## config.mk

```make
export PLATFORM = asap7
export DESIGN_NAME = gray_counter_n
export DESIGN_NICKNAME = d
export VERILOG_FILES = /design/src/rtl/gray_pkg.sv /design/src/rtl/gray2bin.sv /design/src/rtl/gray_counter_n.sv
export SDC_FILE = /design/constraint.sdc
export NUM_CORES = 1
export LEC_CHECK = 0
export BUFFER_PORTS_ARGS = -buffer_cell BUFx4_ASAP7_75t_R
export CAP_MARGIN = 20
export CORE_MARGIN = 2
export CORE_UTILIZATION = 30
export CORNER = WC
export DETAILED_ROUTE_END_ITERATION = 10
export PLACE_DENSITY = 0.58
export SLEW_MARGIN = 10
export SYNTH_ARGS = -nofsm -noshare
export SYNTH_HDL_FRONTEND = slang
export SYNTH_SLANG_ARGS = --single-unit
```

## constraint.sdc

```tcl
# times in ps, capacitances in fF
create_clock -name clk -period 800 [get_ports clk]
set_input_delay 40 -clock clk [delete_from_list [all_inputs] [get_ports clk]]
set_output_delay 40 -clock clk [all_outputs]
set_load 3 [all_outputs]
```

## src/rtl/gray_pkg.sv

```systemverilog
// gray_pkg: shared Gray/binary encoding functions, operating on zero-extended MAXW-bit values
package gray_pkg;
   localparam int MAXW = 32;
   function automatic logic [MAXW-1:0] bin2gray(input logic [MAXW-1:0] b);
      return b ^ (b >> 1);
   endfunction
   function automatic logic [MAXW-1:0] gray2bin(input logic [MAXW-1:0] g);
      logic [MAXW-1:0] b;
      b[MAXW-1] = g[MAXW-1];
      for (int i = MAXW - 2; i >= 0; i--) b[i] = b[i+1] ^ g[i];
      return b;
   endfunction
endpackage

```

## src/rtl/gray2bin.sv

```systemverilog
// gray2bin: combinational Gray-to-binary converter, each binary bit is the XOR of all Gray bits at or above it
module gray2bin #(
   parameter int WIDTH = 4
) (
   input  logic [WIDTH-1:0] i_gray,
   output logic [WIDTH-1:0] o_bin
);
   for (genvar i = 0; i < WIDTH; i++) begin : g_bit
      assign o_bin[i] = ^i_gray[WIDTH-1:i];
   end
endmodule

```

## src/rtl/gray_counter_n.sv

```systemverilog
// gray_counter_n: registered up/down Gray counter with binary/Gray load, wrap or saturate, tc and wrap pulse
module gray_counter_n
   import gray_pkg::*;
#(
   parameter int WIDTH = 4,
   parameter int WRAP  = 1
) (
   input  logic             clk,
   input  logic             rst_n,
   input  logic             en,
   input  logic             up,
   input  logic             load,
   input  logic             load_gray,
   input  logic [WIDTH-1:0] load_val,
   output logic [WIDTH-1:0] bin_out,
   output logic [WIDTH-1:0] gray_out,
   output logic             tc,
   output logic             wrap_p
);
   localparam bit WRAP_EN = WRAP != 0;
   logic [WIDTH-1:0] r_cnt, r_gray, w_load_bin, w_ld, w_nxt;
   logic             r_wrap, w_at_end;
   gray2bin #(.WIDTH(WIDTH)) u_g2b (
      .i_gray (load_val),
      .o_bin  (w_load_bin)
   );
   assign w_ld     = load_gray ? w_load_bin : load_val;
   assign w_at_end = up ? &r_cnt : ~|r_cnt;
   // saturation holds the end value; otherwise natural WIDTH-bit roll-over gives the wrap
   always_comb begin
      w_nxt = load ? w_ld :
              !en ? r_cnt :
              (w_at_end && !WRAP_EN) ? r_cnt :
              up ? r_cnt + 1'b1 : r_cnt - 1'b1;
   end
   always_ff @(posedge clk) begin
      if (!rst_n) begin
         r_cnt  <= '0;
         r_gray <= '0;
         r_wrap <= 1'b0;
      end else begin
         r_cnt  <= w_nxt;
         r_gray <= WIDTH'(bin2gray(MAXW'(w_nxt)));
         r_wrap <= !load && en && w_at_end && WRAP_EN;
      end
   end
   assign bin_out  = r_cnt;
   assign gray_out = r_gray;
   assign tc       = w_at_end;
   assign wrap_p   = r_wrap;
endmodule
```

==> impl_metrics.json, run 1 <==
{
  "outcome": "finished clean",
  "clock_latency_ps": 54,
  "yosys_warnings": 1,
  "synth_top_area_share_pct": 23.6,
  "drive_above_1_share_pct": 44.4,
  "gp_congestion": 0.497,
  "grt_pass1_vias": 752,
  "drt-initial-drc-count": 5,
  "h-tree-depth": 1,
  "slew_viol_final": 0,
  "num_vias": 730,
  "grt_pass1_wl_um": 327,
  "routed_wirelength_um": 194,
  "netlist_instances": 81,
  "r2r_slack_ps": 331,
  "nNetsFinal": 112,
  "r2r_start": "bin_out[0]$_SDFF_PN0_",
  "die_w_um": 9.74,
  "setup_tns_ps": 0,
  "vdd_ir_drop_max_mv": 1.33,
  "grt_use_total_pct": 2.60,
  "die-area_um2": 94.9,
  "start_util_pct": 32.3,
  "required_ps": 838,
  "cts_setup_buffers": 0,
  "overflow": 0,
  "synthToLayoutAreaGrowth_pct": 29.1,
  "final_common_cell": "BUFx4",
  "hold_violations": 0,
  "wl_per_cell_um": 1.40,
  "setup-violations-final": 0,
  "cp_max_fo": 4,
  "clkTransAtPathRegs_ps": 22,
  "worstSetupPathType": "register to register",
  "fin_util_pct": 41.7,
  "hpwl_um": 169,
  "power_density_nw_per_um2": 2490,
  "antennaDiodeCount": 0,
  "wl_m2_um": 77,
  "rsz0062_at_grt": "false",
  "min_path_type": "input pin to register",
  "cts_tree": "built",
  "rows": 20,
  "end_kind": "register",
  "mostFrequentLayoutCells": "19 x BUFx4, 12 x INVx1, 8 x DFFHQNx1",
  "drc": 0,
  "synth.area.top_cells": "DFFHQNx1 24%, AND2x2 6.2%, AND4x1 6.2%",
  "fin_crit_ps": 469,
  "fin_crit_sh_pct": 58.6,
  "hold_path_depth": 2,
  "ctsHoldBuffers": 0,
  "slew_headroom_pct": 62.7,
  "cts_resized": 0,
  "fmax_ghz": 2.13,
  "postPlaceCellArea_um2": 12.5,
  "hold_ws_ps": 33.8,
  "drt-pass1-iter-count": 2,
  "clock_skew_ps": 3.54,
  "antenna_left": 0,
  "numCtsBuffers": 3,
  "seq_area_frac_synth_pct": 23.6,
  "pin_count": 20,
  "cts.sinks": 8,
  "route.m3.wl_um": 90,
  "syn_nets": 92,
  "core_um2": 30.6,
  "r2r-end": "gray_out[0]$_SDFF_PN0_",
  "grt_max_degree": 13,
  "synth_top_area_cell": "DFFHQNx1",
  "p_leak_uw": 0.144,
  "holdPathEnd": "gray_out[0]$_SDFF_PN0_",
  "synthDistinctLibCells": 31,
  "wl_m4_um": 20,
  "arrival_ps": 507,
  "root_buffer": "BUFx2",
  "synth_seq_cells": 8,
  "min-delay-start": "rst_n",
  "clk_path_buf_depth": 2,
  "max_slew.worst_pin.slew_ps": 119,
  "avgSynthCellArea_um2": 0.122,
  "startpoint_type": "register",
  "dr.max_layer_used": "M5",
  "die_h_um": 9.74,
  "io_buffer_count": 19,
  "syn-cell-area_um2": 9.89,
  "viasPerCell": 5.25,
  "cap_violations": 0,
  "r2r_cells": 7,
  "stdcell_area_um2": 12.8
}
report_power, final:
part           total [uW]  internal, uW  switching (uW)
sequential           11.5          10.9           0.589
clock                5.92          2.98            2.94
combinational        14.4          7.36            6.88
synthesized netlist by cell type, drive strengths merged:
library cell / number
OA21: 1
AND2: 7
OR4: 7
OA211: 2
FA: 1
INV: 15
NAND2: 4
DFFHQN: 8
BUF: 4
XNOR2: 4
OR2: 1
OAI21: 2
AO21: 1
OR3: 5
OA31: 1
OR5: 1
NOR2: 2
AND4: 6
XOR2: 2
AOI21: 2
AO211: 1
NOR3: 2
AND3: 1
AND5: 1
worst max-delay path, stage by stage (launching register included):
cell and delay, ps:
DFFHQNx1 93, INVx1 42, FAx1 102, NAND2x1 21, OA211x2 55, OR4x2 83, AOI21x1 23, OA21x2 33
layer usage:
metal / up-vias / global-route usage, %
M1: 308 / -
M2: 377 / 5.06
M3: 35 / 4.89
M4: 10 / 1.83
M5: 0 / 0.969
M6: 0 / 0
M7: - / 0
worst max path at each step:
stage                     depth (start not counted)                      to  slack (ps)                   from
final                                             7  gray_out[0]$_SDFF_PN0_         331  bin_out[0]$_SDFF_PN0_
after global routing                              7  gray_out[0]$_SDFF_PN0_         314  bin_out[0]$_SDFF_PN0_
after CTS                                         7  gray_out[0]$_SDFF_PN0_         330  bin_out[0]$_SDFF_PN0_
after detailed placement                          7  gray_out[0]$_SDFF_PN0_         326  bin_out[0]$_SDFF_PN0_
after global placement                            7  gray_out[0]$_SDFF_PN0_         337  bin_out[0]$_SDFF_PN0_
after floorplan                                   7  gray_out[0]$_SDFF_PN0_         317  bin_out[0]$_SDFF_PN0_
kinds of logic after synthesis:
group	share of synthesized area, %
AOI/OAI and AO/OA	13.7
buffers and inverters	11.8
xor gates and xnor gates	10.2
adders and majority gates	2.06
and+or+nand+nor	38.6
DFF	23.6
stage by stage:
stage / cells / setup slack, ps / power (uW)
6_report: 139 / 331 / 31.7
5_1_grt: 139 / 314 / 33.0
4_1_cts: 139 / 330 / 32.0
3_5_place_dp: 136 / 326 / 26.3
3_3_place_gp: 136 / 337 / 26.3
2_1_floorplan: 81 / 317 / 22.3
flip-flops by register name, summed over array words and instances, names as in the netlist:
name and cells:
bin_out 3, gray_out 4, wrap_p 1
area by class of cell:
class,count,area (um2)
clock buffers,3,0.219
fillers,165,17.9
inverters,15,0.714
multi-input cells,54,6.39
flip-flops and latches,8,2.33
well taps,40,1.17
repair buffers,19,1.94
(Power assumes the default switching activity.)
==> run 2: changes to the inputs <==
- clock period: 800 -> 450 ps (I/O delays scaled with it)
==> run 2 against run 1 <==
  * Power rose by 79%
  * Setup slack got worse by 310 ps
  * Non-clock buffer count rose by 1
  * Count of clock-buffer cells in the layout did not move
  * Sequential power rose by 77%
  * Critical path type unchanged
  * Critical endpoint unchanged
==> impl_metrics.json, run 2 (synthesis results as in run 1) <==
{
  "outcome": "finished clean",
  "fin_crit_sh_pct": 96.0,
  "max_slew.worst_pin.slew_ps": 113,
  "max_stage_delay_ps": 89,
  "r2r_slack_ps": 18,
  "seqPwrFrac_pct": 35.8,
  "worstSetupPathType": "register to register",
  "routed_wirelength_um": 198,
  "critPathSlowestCell": "DFFHQNx1",
  "r2r_start": "bin_out[1]$_SDFF_PN0_",
  "slew_viol_final": 0,
  "drc": 0,
  "gp_congestion": 0.499,
  "fin_crit_ps": 432,
  "power_switching_uw": 18.7,
  "final_common_cell": "BUFx4",
  "die_w_um": 9.74,
  "rows": 20,
  "nNetsFinal": 113,
  "grt_use_total_pct": 2.63,
  "die-area_um2": 94.9,
  "fmax_ghz": 2.31,
  "wl_per_cell_um": 1.41,
  "arrival_ps": 471,
  "use_m3_pct": 4.32,
  "r2r-end": "gray_out[0]$_SDFF_PN0_",
  "required_ps": 489,
  "slew_headroom_pct": 64.6,
  "end_kind": "register",
  "p_int_uw": 37.9,
  "hold_path_depth": 2,
  "num_vias": 724,
  "setup_tns_ps": 0,
  "startpoint_type": "register",
  "grt_pass1_wl_um": 322,
  "m2_usage_pct": 5.53,
  "drt-initial-drc-count": 15,
  "viasPerCell": 5.17,
  "cts.sinks": 8,
  "synthToLayoutAreaGrowth_pct": 30.1,
  "die_h_um": 9.74,
  "power_uw": 56.7,
  "m4_usage_pct": 1.87,
  "path_cells": "INVx2, FAx1, NAND2x1, OA211x2, OR4x2, AOI21x1, OA21x2",
  "cap_violations": 0,
  "largest_reg_flops": 4,
  "numCtsBuffers": 3,
  "pin_count": 20,
  "min-delay-start": "rst_n",
  "clock_latency_ps": 54,
  "h-tree-depth": 1,
  "busiest_layer": "M2",
  "mostFrequentLayoutCells": "19 x BUFx4, 10 x INVx1, 8 x DFFHQNx1",
  "p_sw_share_pct": 33.0,
  "cts_resized": 0,
  "ctsHoldBuffers": 0,
  "clkTransAtPathRegs_ps": 24,
  "drive_above_1_share_pct": 47.0,
  "p_leak_uw": 0.147,
  "io_buffer_count": 19,
  "antenna_left": 0,
  "grt_pass1_vias": 693,
  "clk_path_buf_depth": 2,
  "cp_max_fo": 4,
  "holdPathEnd": "gray_out[0]$_SDFF_PN0_",
  "rsz0062_at_grt": "false",
  "power_density_nw_per_um2": 4410,
  "hpwl_um": 171,
  "overflow": 0,
  "drt-pass1-iter-count": 3,
  "min_path_type": "input pin to register",
  "start_util_pct": 32.3,
  "setup-violations-final": 0,
  "cts_tree": "built",
  "fin_util_pct": 42.0,
  "vdd_ir_drop_max_mv": 2.53,
  "clock_skew_ps": 3.29,
  "nFillCells": 160,
  "grt_max_degree": 13,
  "core_um2": 30.6,
  "clkPwrFrac_pct": 18.7,
  "hold_violations": 0,
  "cts_setup_buffers": 0,
  "r2r_cells": 7,
  "combPwrFrac_pct": 45.5,
  "root_buffer": "BUFx2",
  "antennaDiodeCount": 0
}
==> run 2: changes by cell type in the layout (fill, tap and decap cells not counted) <==
cell   before  now
INVx1      12   10
BUFx2       3    4
INVx2       2    4
==> run 2: critical path, delay by kind of cell (launching register included) <==
family	cells	cell delay [ps]
flops	1	89
buf+inv	1	29
compound gates	3	112
fa+ha+maj	1	89
simple gates	2	97
==> run 2: how the worst max path moves through the flow <==
stage | end | startpoint | slack [ps] | cells after the start
3_5_place_dp | gray_out[0]$_SDFF_PN0_ | bin_out[1]$_SDFF_PN0_ | 13 | 7
4_1_cts | gray_out[0]$_SDFF_PN0_ | bin_out[1]$_SDFF_PN0_ | 15 | 7
3_3_place_gp | gray_out[0]$_SDFF_PN0_ | bin_out[1]$_SDFF_PN0_ | 14 | 7
5_1_grt | gray_out[0]$_SDFF_PN0_ | bin_out[1]$_SDFF_PN0_ | 2 | 7
2_1_floorplan | gray_out[0]$_SDFF_PN0_ | bin_out[0]$_SDFF_PN0_ | 3 | 7
6_report | gray_out[0]$_SDFF_PN0_ | bin_out[1]$_SDFF_PN0_ | 18 | 7
==> run 2: power by group through the flow <==
stage / Sequential, uW / Clock (uW) / Combinational, uW
final: 20.3 / 10.6 / 25.8
after floorplan: 20.8 / 0 / 18.8
after detailed placement: 20.8 / 0 / 26.0
after CTS: 20.3 / 10.7 / 26.1
after global placement: 20.9 / 0 / 26.0
after global routing: 20.4 / 11.2 / 27.1
==> run 2: final cells by class <==
class | instances | area (um2) | share of cell area, %
Tap cell | 40 | 1.17 | 9.07
Multi-Input combinational cell | 54 | 6.39 | 49.7
Timing Repair Buffer | 20 | 2.01 | 15.6
Sequential cell | 8 | 2.33 | 18.1
Clock buffer | 3 | 0.219 | 1.70
Inverter | 15 | 0.744 | 5.78
==> run 2: metrics by stage <==
stage	hold slack, ps	area, um2	setup slack, ps	std cells
3_5_place_dp	76.6	12.6	12.8	137
5_1_grt	15.5	12.9	2.43	140
3_3_place_gp	77.2	12.6	13.8	137
2_1_floorplan	27.5	9.91	3.37	81
4_1_cts	14.8	12.9	15.0	140
6_report	15.0	12.9	18.0	140
==> run 2: layer usage <==
metal  routed length [um]  vias up
M7                      0        -
M4                     20       12
M6                      0        0
M5                     11        0
M1                      -      308
M3                     85       41
M2                     81      363
==> run 3: changes to the inputs <==
- CORE_UTILIZATION: 30 -> 52
- PLACE_DENSITY: 0.58 -> 0.85
==> run 3 against run 2 <==
  * Power rose by 0.93%
  * Via count rose by 8.1%
  * Routed wire length rose by 7.1%
  * Clock skew fell by 0.12 ps
  * Utilization rose by 31 points
  * Register-to-register slack got worse by 5 ps
  * Largest cell class unchanged
  * Highest routed layer unchanged
  * Largest power group unchanged
  * Count of clock-buffer cells in the layout did not move
  * Fmax fell by 1.1%
==> impl_metrics.json, run 3 (synthesis results as in run 1) <==
{
  "required_ps": 489,
  "power_switching_uw": 19.0,
  "path_cells": "INVx2, FAx1, NAND2x1, OA211x2, OR4x2, AOI21x1, OA21x2",
  "rows": 15,
  "clock_skew_ps": 3.17,
  "numCtsBuffers": 3,
  "final_common_cell": "BUFx4",
  "largest_reg_flops": 4,
  "rsz0062_at_grt": "true",
  "fmax_ghz": 2.29,
  "clkPwrFrac_pct": 18.4,
  "final_cells": 131,
  "ctsHoldBuffers": 0,
  "combPwrFrac_pct": 46.0,
  "max_stage_delay_ps": 91,
  "max_slew.worst_pin.slew_ps": 116,
  "cp-startpoint": "bin_out[1]$_SDFF_PN0_",
  "slew_viol_final": 0,
  "nFillCells": 93,
  "wl_per_cell_um": 1.62,
  "r2r_start": "bin_out[1]$_SDFF_PN0_",
  "seqPwrFrac_pct": 35.6,
  "hpwl_um": 181,
  "power_uw": 57.2,
  "grt_max_degree": 13,
  "nNetsFinal": 114,
  "grt_pass1_wl_um": 347,
  "drt-pass1-iter-count": 2,
  "clock_latency_ps": 54,
  "cap_violations": 0,
  "r2r_cells": 7,
  "drt-initial-drc-count": 30,
  "grt_pass1_vias": 741,
  "vdd_ir_drop_max_mv": 2.60,
  "viasPerCell": 5.98,
  "synthToLayoutAreaGrowth_pct": 27.9,
  "stdcell_area_um2": 12.6,
  "outcome": "finished clean",
  "endpoint": "gray_out[0]$_SDFF_PN0_",
  "hold_violations": 0,
  "fin_util_pct": 73.2,
  "p_leak_uw": 0.148,
  "gp_congestion": 0.555,
  "mostFrequentLayoutCells": "19 x BUFx4, 10 x INVx1, 8 x DFFHQNx1",
  "start_util_pct": 57.2,
  "drive_above_1_share_pct": 47.5,
  "cts_tree": "built",
  "clkTransAtPathRegs_ps": 24,
  "die-area_um2": 69.9,
  "cts.sinks": 8,
  "power_density_nw_per_um2": 4530,
  "worstSetupPathType": "register to register",
  "root_buffer": "BUFx2",
  "grt_use_total_pct": 3.87,
  "die_h_um": 8.36,
  "critPathSlowestCell": "FAx1",
  "h-tree-depth": 1,
  "setup_tns_ps": 0,
  "postPlaceCellArea_um2": 12.3,
  "min_path_type": "input pin to register",
  "fin_crit_sh_pct": 97.1,
  "die_w_um": 8.36,
  "r2r-end": "gray_out[0]$_SDFF_PN0_",
  "core_um2": 17.3,
  "startpoint_type": "register",
  "clk_path_buf_depth": 2,
  "pin_count": 20,
  "dp_cells": 127,
  "setup-violations-final": 0,
  "antennaDiodeCount": 0,
  "antenna_left": 0,
  "min-delay-start": "rst_n",
  "fin_crit_ps": 437,
  "arrival_ps": 476,
  "num_vias": 783,
  "io_buffer_count": 19,
  "routed_wirelength_um": 212,
  "end_kind": "register",
  "p_int_uw": 38.0,
  "cts_resized": 0,
  "r2r_slack_ps": 13,
  "p_sw_share_pct": 33.3,
  "drc": 0,
  "overflow": 0,
  "slew_headroom_pct": 63.8,
  "cp_max_fo": 4
}
[run 3: changes by cell type in the layout (fill, tap and decap cells not counted), sizes merged]
cell	delta
BUF	+1
[run 3: what timing repair did]
item | 4_1_cts | 5_1_grt
endpoints found under the hold margin | 0 | 0
setup buffers | 0 | 1
endpoints found under the setup margin | 0 | 2
[run 3: cell type report]
class | instances | area, um2 | area share, %
multi-input combinational | 54 | 6.39 | 50.5
sequential | 8 | 2.33 | 18.5
timing repair buffer | 21 | 2.08 | 16.5
tap | 30 | 0.875 | 6.92
inverter | 15 | 0.744 | 5.88
clock buffer | 3 | 0.219 | 1.73
[run 3: worst max-delay path: cells and delay by family (launching register included)]
family	cells	cell delay [ps]
AOI/OAI and AO/OA	3	114
adders and majority gates	1	91
and+or+nand+nor	2	98
buffers and inverters	1	30
DFF	1	88
[run 3: how the worst min path moves through the flow]
stage,to,slack [ps],cells past startpoint
finish,gray_out[0]$_SDFF_PN0_,15,2
global placement,gray_out[0]$_SDFF_PN0_,76,2
floorplan,gray_out[0]$_SDFF_PN0_,27,1
global route,gray_out[0]$_SDFF_PN0_,14,2
CTS,gray_out[0]$_SDFF_PN0_,15,2
detailed placement,gray_out[0]$_SDFF_PN0_,76,2
[run 3: through the flow]
stage,hold slack [ps],setup WS (ps)
after global routing,14.2,-3.09
after global placement,75.9,16.8
after detailed placement,76.4,9.34
final,15.3,12.9
after floorplan,27.5,3.37
after CTS,15.0,12.9
[run 3: layer usage]
metal  vias to the layer above  GRT usage [%]  wire, um
M7                           -              0         0
M3                          59           7.75       101
M5                           0           1.57        13
M6                           0              0         0
M1                         310              -         -
M2                         403           7.86        71
M4                          11           1.67        25
[run 3: power by group through the flow]
stage	combinational, uW	sequential [uW]	clock, uW
after floorplan	18.8	20.8	0
after global placement	25.8	20.8	0
after detailed placement	26.1	20.9	0
after CTS	26.2	20.4	10.6
after global routing	27.4	20.5	11.2
final	26.3	20.4	10.6
